$ cat src/rtl/mod997_pkg.sv
// Shared constants and FSM state type for the sequential
// (a*b) mod 997 multiplier.
package mod997_pkg;

    localparam int MODULUS   = 997;
    localparam int DIGIT_W   = 3;
    localparam int N_DIGITS  = 4;
    localparam int ACC_W     = 21;
    localparam int RED_STEPS = 11;

    localparam int IN_W   = 10;
    localparam int OP_W   = DIGIT_W * N_DIGITS;
    localparam int PROD_W = 2 * DIGIT_W;
    localparam int CNT_W  = 4;
    localparam int K_W    = 4;

    localparam int LAST_PAIR = N_DIGITS * N_DIGITS - 1;

    typedef enum logic [1:0] {
        IDLE = 2'd0,
        MUL  = 2'd1,
        RED  = 2'd2,
        DONE = 2'd3
    } state_t;

endpackage

$ cat src/rtl/mod997_digit_mult.sv
// Combinational 3x3-bit digit product, one per MUL cycle.
// Pure unsigned multiply into a 6-bit result.
module mod997_digit_mult
    import mod997_pkg::*;
(
    input  logic [DIGIT_W-1:0] x,
    input  logic [DIGIT_W-1:0] y,
    output logic [PROD_W-1:0]  p
);

    assign p = PROD_W'(x) * PROD_W'(y);

endmodule

$ cat src/rtl/mod997_mult_seq.sv
// Sequential (a*b) mod 997: 16 digit-product cycles, then
// 11 shift-subtract reduction cycles, then result hold.
module mod997_mult_seq
    import mod997_pkg::*;
(
    input  logic            clk,
    input  logic            rst_n,
    input  logic            in_valid,
    output logic            in_ready,
    input  logic [IN_W-1:0] a,
    input  logic [IN_W-1:0] b,
    output logic            out_valid,
    input  logic            out_ready,
    output logic [IN_W-1:0] result,
    output logic            busy
);

    state_t state_q;
    state_t state_d;

    logic [OP_W-1:0]    a_q;
    logic [OP_W-1:0]    b_q;
    logic [ACC_W-1:0]   acc_q;
    logic [CNT_W-1:0]   cnt_q;
    logic [K_W-1:0]     k_q;

    logic [1:0]         dig_i;
    logic [1:0]         dig_j;
    logic [DIGIT_W-1:0] a_dig;
    logic [DIGIT_W-1:0] b_dig;
    logic [PROD_W-1:0]  prod;
    logic [ACC_W-1:0]   term;
    logic [ACC_W-1:0]   red_sub;
    logic               accept;
    logic               last_pair;

    assign accept    = in_valid & in_ready;
    assign last_pair = (cnt_q == CNT_W'(LAST_PAIR));

    // j is the low counter field so it advances fastest
    assign dig_i = cnt_q[3:2];
    assign dig_j = cnt_q[1:0];
    assign a_dig = a_q[DIGIT_W*int'(dig_i) +: DIGIT_W];
    assign b_dig = b_q[DIGIT_W*int'(dig_j) +: DIGIT_W];

    mod997_digit_mult u_dmul (
        .x (a_dig),
        .y (b_dig),
        .p (prod)
    );

    assign term    = ACC_W'(prod) << (DIGIT_W * (int'(dig_i) + int'(dig_j)));
    assign red_sub = ACC_W'(MODULUS) << k_q;

    // State register
    always_ff @(posedge clk or negedge rst_n) begin
        if (!rst_n) begin
            state_q <= IDLE;
        end else begin
            state_q <= state_d;
        end
    end

    // Next-state and handshake/result outputs
    always_comb begin
        state_d   = state_q;
        in_ready  = 1'b0;
        busy      = 1'b1;
        out_valid = 1'b0;
        result    = '0;
        unique case (state_q)
            IDLE: begin
                in_ready = 1'b1;
                busy     = 1'b0;
                if (in_valid) state_d = MUL;
            end
            MUL: begin
                if (last_pair) state_d = RED;
            end
            RED: begin
                if (k_q == '0) state_d = DONE;
            end
            DONE: begin
                out_valid = 1'b1;
                result    = acc_q[IN_W-1:0];
                if (out_ready) state_d = IDLE;
            end
        endcase
    end

    // Operand capture, accumulate and shift-subtract reduction
    always_ff @(posedge clk or negedge rst_n) begin
        if (!rst_n) begin
            a_q   <= '0;
            b_q   <= '0;
            acc_q <= '0;
            cnt_q <= '0;
            k_q   <= '0;
        end else begin
            unique case (state_q)
                IDLE: begin
                    if (accept) begin
                        a_q   <= OP_W'(a);
                        b_q   <= OP_W'(b);
                        acc_q <= '0;
                        cnt_q <= '0;
                        k_q   <= '0;
                    end
                end
                MUL: begin
                    acc_q <= acc_q + term;
                    cnt_q <= cnt_q + 1'b1;
                    if (last_pair) k_q <= K_W'(RED_STEPS - 1);
                end
                RED: begin
                    if (acc_q >= red_sub) acc_q <= acc_q - red_sub;
                    if (k_q != '0) k_q <= k_q - 1'b1;
                end
                DONE: begin
                end
            endcase
        end
    end

endmodule

$ cat config.mk
export PLATFORM = ihp-sg13g2
export DESIGN_NAME = mod997_mult_seq
export DESIGN_NICKNAME = d
export VERILOG_FILES = /design/src/rtl/mod997_pkg.sv /design/src/rtl/mod997_digit_mult.sv /design/src/rtl/mod997_mult_seq.sv
export SDC_FILE = /design/constraint.sdc
export NUM_CORES = 1
export LEC_CHECK = 0
export BUFFER_PORTS_ARGS = -buffer_cell sg13g2_buf_2
export CORE_ASPECT_RATIO = 0.7
export CORE_MARGIN = 20
export CORE_UTILIZATION = 25
export CTS_CLUSTER_SIZE = 4
export DETAILED_ROUTE_END_ITERATION = 10
export PLACE_DENSITY_LB_ADDON = 0.2
export SLEW_MARGIN = 20
export SYNTH_ARGS = -nofsm -noshare
export SYNTH_HDL_FRONTEND = slang
export SYNTH_SLANG_ARGS = --single-unit
$ cat constraint.sdc
create_clock -name clk -period 3.7 [get_ports clk]
set_input_delay 0.37 -clock clk [delete_from_list [all_inputs] [get_ports clk]]
set_output_delay 0.37 -clock clk [all_outputs]
set_load 0.01 [all_outputs]
== Word level (Yosys, flattened, before mapping) ==
Index checks and enable logic that the tools add are counted.

* Bits of input ports: 24
* Logic and storage cells: 59
* Register bits: 51
* Output and inout bits: 13

* $lt $le $gt $ge: 1
* Mux-type cells: 17
* Shift operators: 4
* Bitwise gates (word level): 1
* $mul: 4
* Equality and inequality tests: 11
* Add/subtract/negate cells: 5
* Reduce and logical (&&, ||, !) cells: 10

{| class="wikitable"
|+ Operators with widths
! cell !! number
|-
| 21-bit one-hot mux with 3 select lines || 1
|-
| 21-bit 2-to-1 mux || 2
|-
| 12-bit by 5-bit indexed part select with 3-bit output || 2
|-
| 21-bit adder || 1
|-
| 21-bit >= comparator || 1
|-
| 10-bit by 4-bit << shifter with 21-bit output, first input constant || 1
|-
| 6-bit by 5-bit << shifter with 21-bit output || 1
|-
| 21-bit subtractor || 1
|-
| 2-bit != test, second input constant || 7
|-
| 4-bit 2-to-1 mux || 3
|-
| 4-bit one-hot mux with 3 select lines || 1
|-
| 10-bit 2-to-1 mux || 1
|-
| 2-bit by 2-bit multiplier with 4-bit output, first input constant || 2
|-
| 2-bit 2-to-1 mux || 4
|-
| 2-bit one-hot mux with 4 select lines || 1
|-
| 4-bit one-hot mux with 2 select lines || 1
|-
| 4-bit AND reduction || 2
|-
| 3-bit by 3-bit multiplier with 6-bit output || 1
|-
| 2-bit by 3-bit multiplier with 5-bit output, first input constant || 1
|-
| 4-bit by 1-bit adder with 4-bit output, second input constant || 1
|-
| 2-bit == test, second input constant || 2
|-
| 4-bit == test, second input constant || 1
|-
| 4-bit logical NOT || 1
|-
| 2-bit AND reduction || 2
|-
| 10 further kinds || 12
|}

== Longest topological paths before layout ==
Gate-level depths: netlist of the first run.

* Depth after elaboration: 6
* Depth in mapped cells: 23
* Gate-level depth less buffers: 18

== Hierarchy ==
From an unflattened synthesis of the first run, not the netlist that was laid out.

* Cells, all modules: 933
* Area total of the unflattened synthesis: 11347.6 µm²

{| class="wikitable"
|+ Modules (own cells, without submodules)
! module !! instances !! cells an instance !! seq. area each (µm²) !! area an instance (µm²)
|-
| mod997_mult_seq || 1 || 897 || 2498.4 || 11012.0
|-
| mod997_digit_mult || 1 || 36 || 0.0 || 335.7
|}

== Least setup slack after synthesis of the first run ==
Ideal clock, no wire load.

* Path type: register to register
* Start point: reg cnt_q[2]
* End point: reg acc_q[20]
* Period minus slack after synthesis: 2.943 ns
* Buffers on the path: 4
* Data arrival time: 2.815 ns
* Stages on the path, launching flop included: 23
* Setup time: 0.128 ns
* Path slack: 0.757 ns
* Data required time: 3.572 ns
* Cell sequence: dfrbpq_1 buf_16 mux2_1 mux2_2 buf_16 nand4_1 a221oi_1 or4_2 a22oi_1 buf_4 a221oi_1 o21ai_1 and2_2 nor4_2 a21oi_2 nor2_2 a221oi_1 buf_4 o21ai_1 nand4_1 a221oi_1 or4_1 nand3_1

* Word-level cells in the longest chain between the ends: 6
* Elaborated cells on any way between the ends: 8
* Classes of those cells: 2 x add/sub; 3 x mul; 2 x shift; 1 x mux

{| class="wikitable"
|+ Ends and longest elaborated chain
! element !! RTL line !! source
|-
| start, declared || mod997_mult_seq.sv:24 || <nowiki>logic [CNT_W-1:0] cnt_q;</nowiki>
|-
| start signal, assigned || mod997_mult_seq.sv:112 || <nowiki>cnt_q <= cnt_q + 1'b1;</nowiki>
|-
| 2-bit by 2-bit multiplier with 4-bit output || mod997_mult_seq.sv:43 || <nowiki>assign a_dig = a_q[DIGIT_W*int'(dig_i) +: DIGIT_W];</nowiki>
|-
| 12-bit by 5-bit indexed part select with 3-bit output || mod997_mult_seq.sv:43 ||
|-
| 3-bit by 3-bit multiplier with 6-bit output || mod997_digit_mult.sv:11 || <nowiki>assign p = PROD_W'(x) * PROD_W'(y);</nowiki>
|-
| 6-bit by 5-bit << shifter with 21-bit output * || mod997_mult_seq.sv:52 || <nowiki>assign term = ACC_W'(prod) << (DIGIT_W * (int'(dig_i) + int'(dig_j)));</nowiki>
|-
| 21-bit adder * || mod997_mult_seq.sv:111 || <nowiki>acc_q <= acc_q + term;</nowiki>
|-
| 21-bit one-hot mux with 3 select lines * || mod997_mult_seq.sv:100 || <nowiki>unique case (state_q)</nowiki>
|-
| end signal, assigned || mod997_mult_seq.sv:111 ||
|-
| end signal, assigned || mod997_mult_seq.sv:116 || <nowiki>if (acc_q >= red_sub) acc_q <= acc_q - red_sub;</nowiki>
|-
| end, declared || mod997_mult_seq.sv:23 || <nowiki>logic [ACC_W-1:0] acc_q;</nowiki>
|}

Mark *: on every way between the ends. The rest lies on a longest branch, timed or not.
A chain may end at the register's enable or synchronous reset.

== Worst setup path after layout of the first run ==
* Start point: reg k_q[1]
* End point: reg acc_q[15]

* Word-level cells in the longest chain between the ends: 4
* Elaborated cells on any way between the ends: 7
* Classes of those cells: 1 x add/sub; 1 x order compare; 1 x eq/ne; 1 x shift; 2 x mux; 1 x reduce/logical

{| class="wikitable"
|+ Ends and longest elaborated chain
! element !! RTL line !! source
|-
| start, declared || mod997_mult_seq.sv:25 || <nowiki>logic [K_W-1:0] k_q;</nowiki>
|-
| start signal, assigned || mod997_mult_seq.sv:113 || <nowiki>if (last_pair) k_q <= K_W'(RED_STEPS - 1);</nowiki>
|-
| start signal, assigned || mod997_mult_seq.sv:117 || <nowiki>if (k_q != '0) k_q <= k_q - 1'b1;</nowiki>
|-
| 10-bit by 4-bit << shifter with 21-bit output * || mod997_mult_seq.sv:53 || <nowiki>assign red_sub = ACC_W'(MODULUS) << k_q;</nowiki>
|-
| 21-bit subtractor / 21-bit >= comparator (equally long branches) || mod997_mult_seq.sv:116 ||
|-
| 21-bit 2-to-1 mux / 2-bit != test (equally long branches) || n/a ||
|-
| 21-bit one-hot mux with 3 select lines / 3-bit AND reduction (equally long branches) || n/a ||
|}

Mark *: on every way between the ends. The rest lies on a longest branch, timed or not. The select of a mux whose other input is x is not followed.

==> flow_summary_export.csv, run 1 <==
group,metric,value,unit
outcome,status,"completed",
yosys,synth_area,11200,um2
yosys,synthesis.nets,910,
worst_setup_path,path_class,"reg -> reg",
floorplanning,die_w,293,um
worst_setup_path,rr_startpoint,"k_q[1]",
final_layout,area_growth,1.36,%
route,drt-vias-per-instance,6.58,
global_route,grt_pass1_wl,44800,um
final_layout,postLayoutCoreUtil,25.9,%
worst_setup_path,crit_buf_inv,5,
placed_design,post-dp-hpwl,24400,um
yosys,synth_cells,886,
route,drt_pass1_iterations,4,
worst_setup_path,cp_top_family,"compound AO/OA/AOI/OAI gates",
sta,setup_viol,0,
min_path,hp-start,"a_q[2]",
worst_setup_path,critPathMaxStageDelay,0.28,ns
sta,finClkSkew,0.00700,ns
floorplanning,rows,46,
worst_setup_path,worstPathCellList,"buf_1 -> buf_1 -> nor2b_1 -> a22oi_1 -> or3_1 -> a221oi_1 -> o21ai_1 -> nand4_1 -> a221oi_1 -> buf_1 -> o21ai_1 -> and4_1 -> or4_1 -> a221oi_1 -> o21ai_1 -> nand3_1 -> o21ai_1 -> and3_1 -> buf_4 -> buf_1 -> o21ai_1 -> o21ai_1",
clock_tree,ctsHoldBuffers,0,
clock_tree,clkTransAtPathRegs,0.04,ns
clock_tree,cts.sinks,51,
yosys,synth_commonest_cells,"101 x o21ai_1, 91 x nand2_1, 79 x nor2_1",
global_route,grt_pass1_vias,6637,
yosys,yosysWarningCount,1,
yosys,synth_top_area_cell,"dfrbpq_1",
route,routedWlPerCell,31.1,um
sta,post-route-min-period,3.43,ns
yosys,ys.flop_type,"dfrbpq_1",
sta,hold_viol_final,0,
clock_tree,clk_latency,0.19,ns
placed_design,port-buffer-count,36,
worst_setup_path,path_common_cell,"o21ai_1",
worst_setup_path,worstPathArrival,3.49,ns
final_layout,nets,976,
yosys,synth.most_common_cell,"o21ai_1",
floorplanning,ios,37,
yosys,synth.avg_cell_area,12.6,um2
clock_tree,cts_made_buffers,9,
flow_run,max_cap_viol_count,0,
worst_setup_path,critPathMaxFanout,8,
worst_setup_path,required,3.76,ns
min_path,min_path_type,"reg -> reg",
clock_tree,cts_tree,"built",
clock_tree,clockRootBuffer,"buf_8",
global_route,grt_antenna_before_repair,0,
yosys,synth_area_leaders,"dfrbpq_1 22%, o21ai_1 8.2%, nand2_1 5.9%, nor2_1 5.1%, xnor2_1 4.7%",
sta,post-route-period-util,92.7,%
sta,final.setup.tns,0,ns
floorplanning,die_y,217,um
yosys,synth_top_area_share,22.3,%
floorplanning,start_util,25.5,%
clock_tree,htreeDepth,3,
worst_setup_path,crit_slowest_cell,"dfrbpq_1",
placed_design,gp_congestion,0.498,
sta,fmaxAchievable,0.292,GHz
sta,relSlewSlack,82.1,%
yosys,ys_seq_area_share,22.3,%
final_layout,nFillCells,3150,
global_route,grt_max_degree,9,
global_route,track_usage,6.11,%
final_layout,antenna_cells,0,
worst_setup_path,crit_start,"k_q[1]",
yosys,synth_seq_cells,51,
route,drc,0,
floorplanning,dieArea,63600,um2
floorplanning,num_tap_cells,0,
sta,maxSlewViolCount,0,
worst_setup_path,end_kind,"flop",
floorplanning,core,43900,um2
clock_tree,cts_buffer_depth,2,
sta,rsz0062_at_grt,"false",
sta,worst_slew_pin_slew,0.448,ns
worst_setup_path,worstSetupStartpointType,"flop",
global_route,overflow,0,
route,drt_iter0_markers,275,
final_layout,drive_gt1_share,9.53,%
sta,drv_fanout,0,
yosys,synth_cell_type_count,43,
route,ant_nets,0,
route,totalWireLength,29700,um
route,vias,6287,
[final cells by class]
cell class / count / area (um2) / share of cell area (%)
multi-input combinational: 713 / 7280 / 64.1
sequential: 51 / 2500 / 22.0
timing repair buffer: 142 / 1140 / 10.1
clock buffer: 9 / 212 / 1.87
inverter: 35 / 201 / 1.77
clock inverter: 5 / 27.2 / 0.240
[cells by family after synthesis]
| kind of cell | Yosys count | share of synthesized area (%) |
|---|---|---|
| buffers and inverters | 122 | 12.8 |
| XOR/XNOR | 47 | 6.09 |
| multiplexers | 35 | 6.11 |
| AO/OA/AOI/OAI | 244 | 22.3 |
| flip-flops | 51 | 22.3 |
| AND/OR/NAND/NOR | 387 | 30.4 |
[per-layer routing]
layer	share of wire [%]	track usage, %	up-vias	routed length [um]
Metal4	1.8	0	0	539
Metal1	-	-	3240	-
Metal5	0	0	-	0
Metal2	42	11.4	2970	12400
Metal3	57	12.8	77	16800
[worst paths after layout]
| kind | to | slack [ns] | cells past startpoint |
|---|---|---|---|
| worst max-delay path | acc_q[15] | 0.27 | 22 |
| worst min register to register | a_q[2] | 0.32 | 1 |
| min in group asynchronous | acc_q[15] | 0.51 | 1 |
| max in group asynchronous | a_q[1] | 2.58 | 3 |
| worst min-delay path | a_q[2] | 0.32 | 1 |
| worst max register to register | acc_q[15] | 0.27 | 22 |
[layout by cell type, fill, tap and decap left out, types with 10 or more instances in the layout]
cell type | netlist | layout
mux2_1 | 28 | 28
and2_1 | 35 | 35
a221oi_1 | 22 | 22
xor2_1 | 11 | 11
nor2_1 | 79 | 79
a22oi_1 | 47 | 47
nand3_1 | 38 | 38
nor3_1 | 27 | 27
inv_1 | 31 | 36
buf_2 | 7 | 45
nand2_1 | 91 | 91
a21oi_1 | 55 | 55
a21o_1 | 13 | 13
dfrbpq_1 | 51 | 51
xnor2_1 | 36 | 36
o21ai_1 | 101 | 101
buf_8 | 22 | 10
buf_1 | 43 | 94
nand2b_1 | 20 | 20
or2_1 | 16 | 15
nor2b_1 | 29 | 28
[worst reg2reg max path, stage delays in order (launching register included)]
cell      delay, ns
dfrbpq_1       0.28
buf_1          0.17
buf_1          0.17
nor2b_1        0.19
a22oi_1        0.09
or3_1          0.14
a221oi_1       0.23
o21ai_1        0.10
nand4_1        0.09
a221oi_1       0.09
buf_1          0.12
o21ai_1        0.14
and4_1         0.18
or4_1          0.15
a221oi_1       0.09
o21ai_1        0.13
nand3_1        0.15
o21ai_1        0.15
and3_1         0.21
buf_4          0.16
buf_1          0.15
o21ai_1        0.09
o21ai_1        0.05
[state kept, by name (all words and copies together), names as in the netlist]
name	count
acc_q	21
k_q	4
b_q	10
a_q	10
state_q	2
cnt_q	4
[through the flow]
step	area [um2]	setup WS [ns]	hold WS, ns	cells
floorplan	11200	0.757	0.299	886
global placement	11100	-0.135	0.314	937
detailed placement	11100	0.0166	0.313	937
CTS	11300	0.00311	0.324	951
global route	11400	0.000980	0.336	955
finish	11400	0.270	0.322	955
[repair_timing]
item | 4_1_cts | 5_1_grt
setup buffers | 0 | 4
endpoints found under the setup margin | 0 | 8
resized for setup | 0 | 3
Power of run 1 is left out: the tool's default activity adds up to more than one toggle a clock period on the data nets, which glitch-free logic cannot reach.
==> run 2, diff against run 1 <==
==> constraint.sdc (replaced) <==
create_clock -name clk -period 3.7 [get_ports clk]
set_input_delay 0.185 -clock clk [delete_from_list [all_inputs] [get_ports clk]]
set_output_delay 0.185 -clock clk [all_outputs]
set_load 0.01 [all_outputs]
==> run 2 against run 1 <==
Maximum frequency rose by 0.32%. Non-clock buffer count rose by 7. Core utilization rose by 0.11 points. Cell count rose by 0.73%. Critical endpoint is now acc_q[19]. Worst hold slack got worse by 0.14 ns. Wire length rose by 0.56%. First-iteration DRC count rose by 12%. Global-route usage rose by 0.058 points. Sequential share of layout area fell by 0.079 points. Clock-buffer cell count did not move. Cell area rose by 0.43%. Critical path depth fell by 1. Critical path type unchanged.
==> flow_summary_export.csv, run 2 (synthesis results as in run 1) <==
group,metric,value,unit
outcome,status,"completed",
route,routedWlPerCell,31.0,um
min_path,whs_endpoint,"a_q[5]",
final_layout,antenna_cells,0,
worst_setup_path,path_class,"reg -> reg",
clock_tree,clockRootBuffer,"buf_8",
floorplanning,num_tap_cells,0,
clock_tree,htreeDepth,3,
floorplanning,start_util,25.5,%
sta,post-route-period-util,92.4,%
min_path,hold_depth,2,
worst_setup_path,crit_slowest_cell,"dfrbpq_1",
worst_setup_path,reg2regPathDepth,21,
sta,setup_viol,0,
final_layout,seq_area,2500,um2
floorplanning,rows,46,
route,drt-vias-per-instance,6.49,
worst_setup_path,worstSetupStartpointType,"flop",
global_route,grt_pass1_wl,45300,um
sta,worst_slew_pin_slew,0.446,ns
sta,hold_viol_final,0,
clock_tree,ctsHoldBuffers,0,
route,drc,0,
route,vias,6242,
min_path,hp-start,"a[5]",
clock_tree,cts_tree,"built",
final_layout,nFillCells,3135,
final_layout,nets,983,
placed_design,port-buffer-count,36,
worst_setup_path,required,3.77,ns
floorplanning,die_w,293,um
global_route,grt_pass1_vias,6599,
placed_design,post-dp-hpwl,24300,um
route,drt_iter0_markers,308,
sta,fmaxAchievable,0.292,GHz
global_route,overflow,0,
final_layout,multi_input_area,7270,um2
final_layout,area_growth,1.80,%
sta,final.setup.tns,0,ns
final_layout,largest_reg_flops,21,
worst_setup_path,critPathMaxFanout,7,
worst_setup_path,rrSetupSlack,0.28,ns
sta,maxSlewViolCount,0,
final_layout,final_common_cell,"o21ai_1",
sta,drv_fanout,0,
min_path,min_path_type,"in -> reg",
sta,fin_ws,0.281,ns
worst_setup_path,critPathMaxStageDelay,0.29,ns
sta,post-route-min-period,3.42,ns
worst_setup_path,worstReg2RegEnd,"acc_q[19]",
worst_setup_path,path_common_cell,"a22oi_1",
final_layout,reg_top3,"acc_q (21), a_q (10), b_q (10)",
clock_tree,clk_latency,0.19,ns
clock_tree,cts.sinks,51,
clock_tree,cts_made_buffers,9,
worst_setup_path,rr_startpoint,"cnt_q[0]",
floorplanning,core,43900,um2
floorplanning,die_y,217,um
floorplanning,dieArea,63600,um2
sta,finClkSkew,0.00867,ns
worst_setup_path,worstPathCellList,"mux2_2 -> a22oi_1 -> a22oi_1 -> o21ai_1 -> or4_2 -> a22oi_1 -> buf_1 -> a22oi_1 -> and3_1 -> a21oi_1 -> nor4_2 -> a21oi_2 -> nor2_2 -> a221oi_1 -> buf_8 -> o21ai_1 -> nand4_1 -> a221oi_1 -> buf_2 -> nand3_1 -> nand3_1",
route,ant_nets,0,
global_route,grt_max_degree,9,
worst_setup_path,worstPathArrival,3.48,ns
placed_design,gp_congestion,0.483,
global_route,grt_antenna_before_repair,0,
final_layout,regMostFlops,"acc_q",
floorplanning,ios,37,
route,drt_pass1_iterations,4,
clock_tree,clkTransAtPathRegs,0.04,ns
final_layout,drive_gt1_share,9.46,%
worst_setup_path,end_kind,"flop",
final_layout,final_cell_mix,"101 x o21ai_1, 100 x buf_1, 91 x nand2_1",
sta,whs,0.186,ns
global_route,track_usage,6.17,%
placed_design,dp_slack,0.0624,ns
flow_run,max_cap_viol_count,0,
route,totalWireLength,29800,um
clock_tree,cts_buffer_depth,2,
sta,relSlewSlack,82.2,%
[run 2: cell types whose count changed in the layout (fill, tap and decap cells not counted), sizes merged]
cell / before / now
buf: 151 / 158
[run 2: cell type report]
class | instances | area share (%)
timing repair buffer | 149 | 10.5
inverter | 35 | 1.77
clock inverter | 5 | 0.239
clock buffer | 9 | 1.86
multi-input combinational | 713 | 63.7
sequential | 51 | 21.9
[run 2: worst max-delay path by stage]
stage | slack, ns | endpoint | cells past startpoint | startpoint
6_report | 0.28 | acc_q[19] | 21 | cnt_q[0]
5_1_grt | -0.006 | acc_q[19] | 22 | cnt_q[2]
4_1_cts | 0.06 | acc_q[20] | 19 | cnt_q[0]
3_5_place_dp | 0.06 | acc_q[20] | 19 | cnt_q[0]
3_3_place_gp | 0.004 | acc_q[20] | 19 | cnt_q[0]
2_1_floorplan | 0.76 | acc_q[20] | 22 | cnt_q[2]
[run 2: what timing repair did]
action / 4_1_cts / 5_1_grt
setup buffers: 0 / 8
endpoints found under the setup margin: 0 / 18
resized for setup: 0 / 3
[run 2: worst max-delay path: cells and delay by family (launching register included)]
| family | cells | cell delay (ns) |
|---|---|---|
| DFF | 1 | 0.29 |
| AOI/OAI and AO/OA | 10 | 1.42 |
| muxes | 1 | 0.25 |
| and+or+nand+nor | 7 | 0.95 |
| buffers and inverters | 3 | 0.40 |
[run 2: routing by layer]
metal	routed length, um	GRT usage (%)	part of all wire, %	vias up
Metal5	0	0	0	-
Metal4	531	0	1.8	0
Metal3	16700	12.8	56	85
Metal2	12600	11.7	42	2897
Metal1	-	-	-	3260
[run 2: metrics by stage]
step,cells,cell area (um2),util (%)
after floorplan,886,11200,-
after global placement,940,11100,25.2
after detailed placement,940,11100,25.2
after CTS,954,11300,25.8
after global routing,962,11400,26.0
final,962,11400,26.0
Power of run 2 is left out for the same reason.
==> run 3, diff against run 2 <==
--- a/config.mk
+++ b/config.mk
@@ -13,2 +13,3 @@
 export DETAILED_ROUTE_END_ITERATION = 10
+export MAX_ROUTING_LAYER = Metal4
 export PLACE_DENSITY_LB_ADDON = 0.2
--- a/constraint.sdc
+++ b/constraint.sdc
@@ -3,2 +3,2 @@
 set_output_delay 0.185 -clock clk [all_outputs]
-set_load 0.01 [all_outputs]
+set_load 0.005 [all_outputs]
==> run 3 against run 2 <==
Cell area stayed put. Core utilization stayed put. Critical path depth stayed put. First-iteration DRC count is 12% lower. Via count is 0.51% higher. Maximum frequency is 1.4% lower. Worst hold slack worse by 0.0025 ns. Global-route usage is 2.4 points higher. Die area stayed put. Clock skew hardly changed. Clock-buffer cell count stayed put. Wire length is 0.32% higher.
==> flow_summary_export.csv, run 3 (synthesis results as in run 1) <==
group,metric,value,unit
outcome,status,"completed",
floorplanning,rows,46,
sta,maxSlewViolCount,0,
sta,drv_fanout,0,
route,drt_iter0_markers,270,
worst_setup_path,worstPathArrival,3.53,ns
clock_tree,cts_made_buffers,9,
worst_setup_path,worstPathCellList,"mux2_2 -> a22oi_1 -> a22oi_1 -> o21ai_1 -> or4_2 -> a22oi_1 -> buf_1 -> a22oi_1 -> and3_1 -> a21oi_1 -> nor4_2 -> a21oi_2 -> nor2_2 -> a221oi_1 -> buf_8 -> o21ai_1 -> nand4_1 -> a221oi_1 -> buf_2 -> nand3_1 -> nand3_1",
worst_setup_path,critPathMaxFanout,7,
sta,finClkSkew,0.00877,ns
global_route,overflow,0,
worst_setup_path,end_kind,"flop",
placed_design,placed_cells,940,
min_path,min_path_type,"in -> reg",
sta,post-route-period-util,93.7,%
floorplanning,core,43900,um2
worst_setup_path,crit_slowest_cell,"dfrbpq_1",
sta,setup_viol,0,
global_route,track_usage,8.52,%
final_layout,final_cell_mix,"101 x o21ai_1, 100 x buf_1, 91 x nand2_1",
clock_tree,cts.sinks,51,
worst_setup_path,path_common_cell,"a22oi_1",
route,totalWireLength,29900,um
final_layout,largest_reg_flops,21,
worst_setup_path,rr_startpoint,"cnt_q[0]",
floorplanning,die_w,293,um
global_route,grt_pass1_vias,6646,
worst_setup_path,crit_start,"cnt_q[0]",
route,drc,0,
final_layout,drive_gt1_share,9.46,%
global_route,grt_pass1_wl,45300,um
sta,fmaxAchievable,0.288,GHz
final_layout,nets,983,
clock_tree,htreeDepth,3,
clock_tree,clkTransAtPathRegs,0.04,ns
clock_tree,cts_tree,"built",
floorplanning,dieArea,63600,um2
route,routedWlPerCell,31.1,um
final_layout,reg_top3,"acc_q (21), a_q (10), b_q (10)",
clock_tree,ctsHoldBuffers,0,
min_path,hp-start,"a[5]",
clock_tree,clk_latency,0.19,ns
floorplanning,ios,37,
global_route,grt_antenna_before_repair,0,
route,vias,6274,
worst_setup_path,path_class,"reg -> reg",
flow_run,max_cap_viol_count,0,
final_layout,nFillCells,3135,
sta,worst_slew_pin_slew,0.467,ns
placed_design,port-buffer-count,36,
route,drt_pass1_iterations,4,
final_layout,regMostFlops,"acc_q",
clock_tree,clockRootBuffer,"buf_8",
worst_setup_path,worstSetupStartpointType,"flop",
route,drt-vias-per-instance,6.52,
clock_tree,cts_buffer_depth,2,
floorplanning,start_util,25.5,%
final_layout,final_common_cell,"o21ai_1",
worst_setup_path,rrSetupSlack,0.23,ns
global_route,grt_max_degree,9,
sta,hold_viol_final,0,
final_layout,antenna_cells,0,
final_layout,final_cells,962,
placed_design,post-dp-hpwl,24300,um
floorplanning,num_tap_cells,0,
worst_setup_path,required,3.77,ns
final_layout,area_growth,1.80,%
worst_setup_path,critPathMaxStageDelay,0.31,ns
route,ant_nets,0,
placed_design,gp_congestion,0.594,
floorplanning,die_y,217,um
sta,post-route-min-period,3.47,ns
sta,relSlewSlack,81.4,%
## run 3: what timing repair did
| item | 4_1_cts | 5_1_grt |
|---|---|---|
| resized for setup | 0 | 3 |
| setup buffers | 0 | 8 |
| setup endpoints to repair | 0 | 18 |
## run 3: layout make-up
type | count | area [um2] | area share, %
clock inverters | 5 | 27.2 | 0.239
flip-flops and latches | 51 | 2500 | 21.9
multi-input cells | 713 | 7270 | 63.7
repair buffers | 149 | 1200 | 10.5
clock buffers | 9 | 212 | 1.86
inverters | 35 | 201 | 1.77
## run 3: critical path, delay by kind of cell, from the launching register on
kind	cells	cell delay, ns
buffers and inverters	3	0.40
flip-flops	1	0.31
multiplexers	1	0.26
AO/OA/AOI/OAI	10	1.43
AND/OR/NAND/NOR	7	0.95
## run 3: per-layer routing
metal | GRT usage (%) | up-vias | wire length [um]
Metal5 | - | - | 0
Metal4 | 0 | 0 | 527
Metal3 | 12.8 | 84 | 16800
Metal2 | 11.7 | 2928 | 12600
Metal1 | - | 3262 | -
## run 3: path summary, 6_finish.rpt
check / depth (start not counted) / end
max in group asynchronous: 4 / b_q[4]
max: 21 / acc_q[19]
min in group asynchronous: 1 / a_q[8]
min: 2 / a_q[5]
max reg2reg: 21 / acc_q[19]
min reg2reg: 1 / b_q[5]
## run 3: per-stage QoR
step                      setup WS [ns]  utilization, %  hold slack [ns]  cell area, um2  setup TNS [ns]
after floorplan                   0.757               -            0.282           11200               0
after global placement          0.00439            25.2            0.310           11100               0
after detailed placement         0.0624            25.2            0.311           11100               0
after CTS                        0.0565            25.8            0.159           11300               0
after global routing           -0.00693            26.0            0.158           11400        -0.00693
final                             0.232            26.0            0.183           11400               0
Power of run 3 is left out for the same reason.
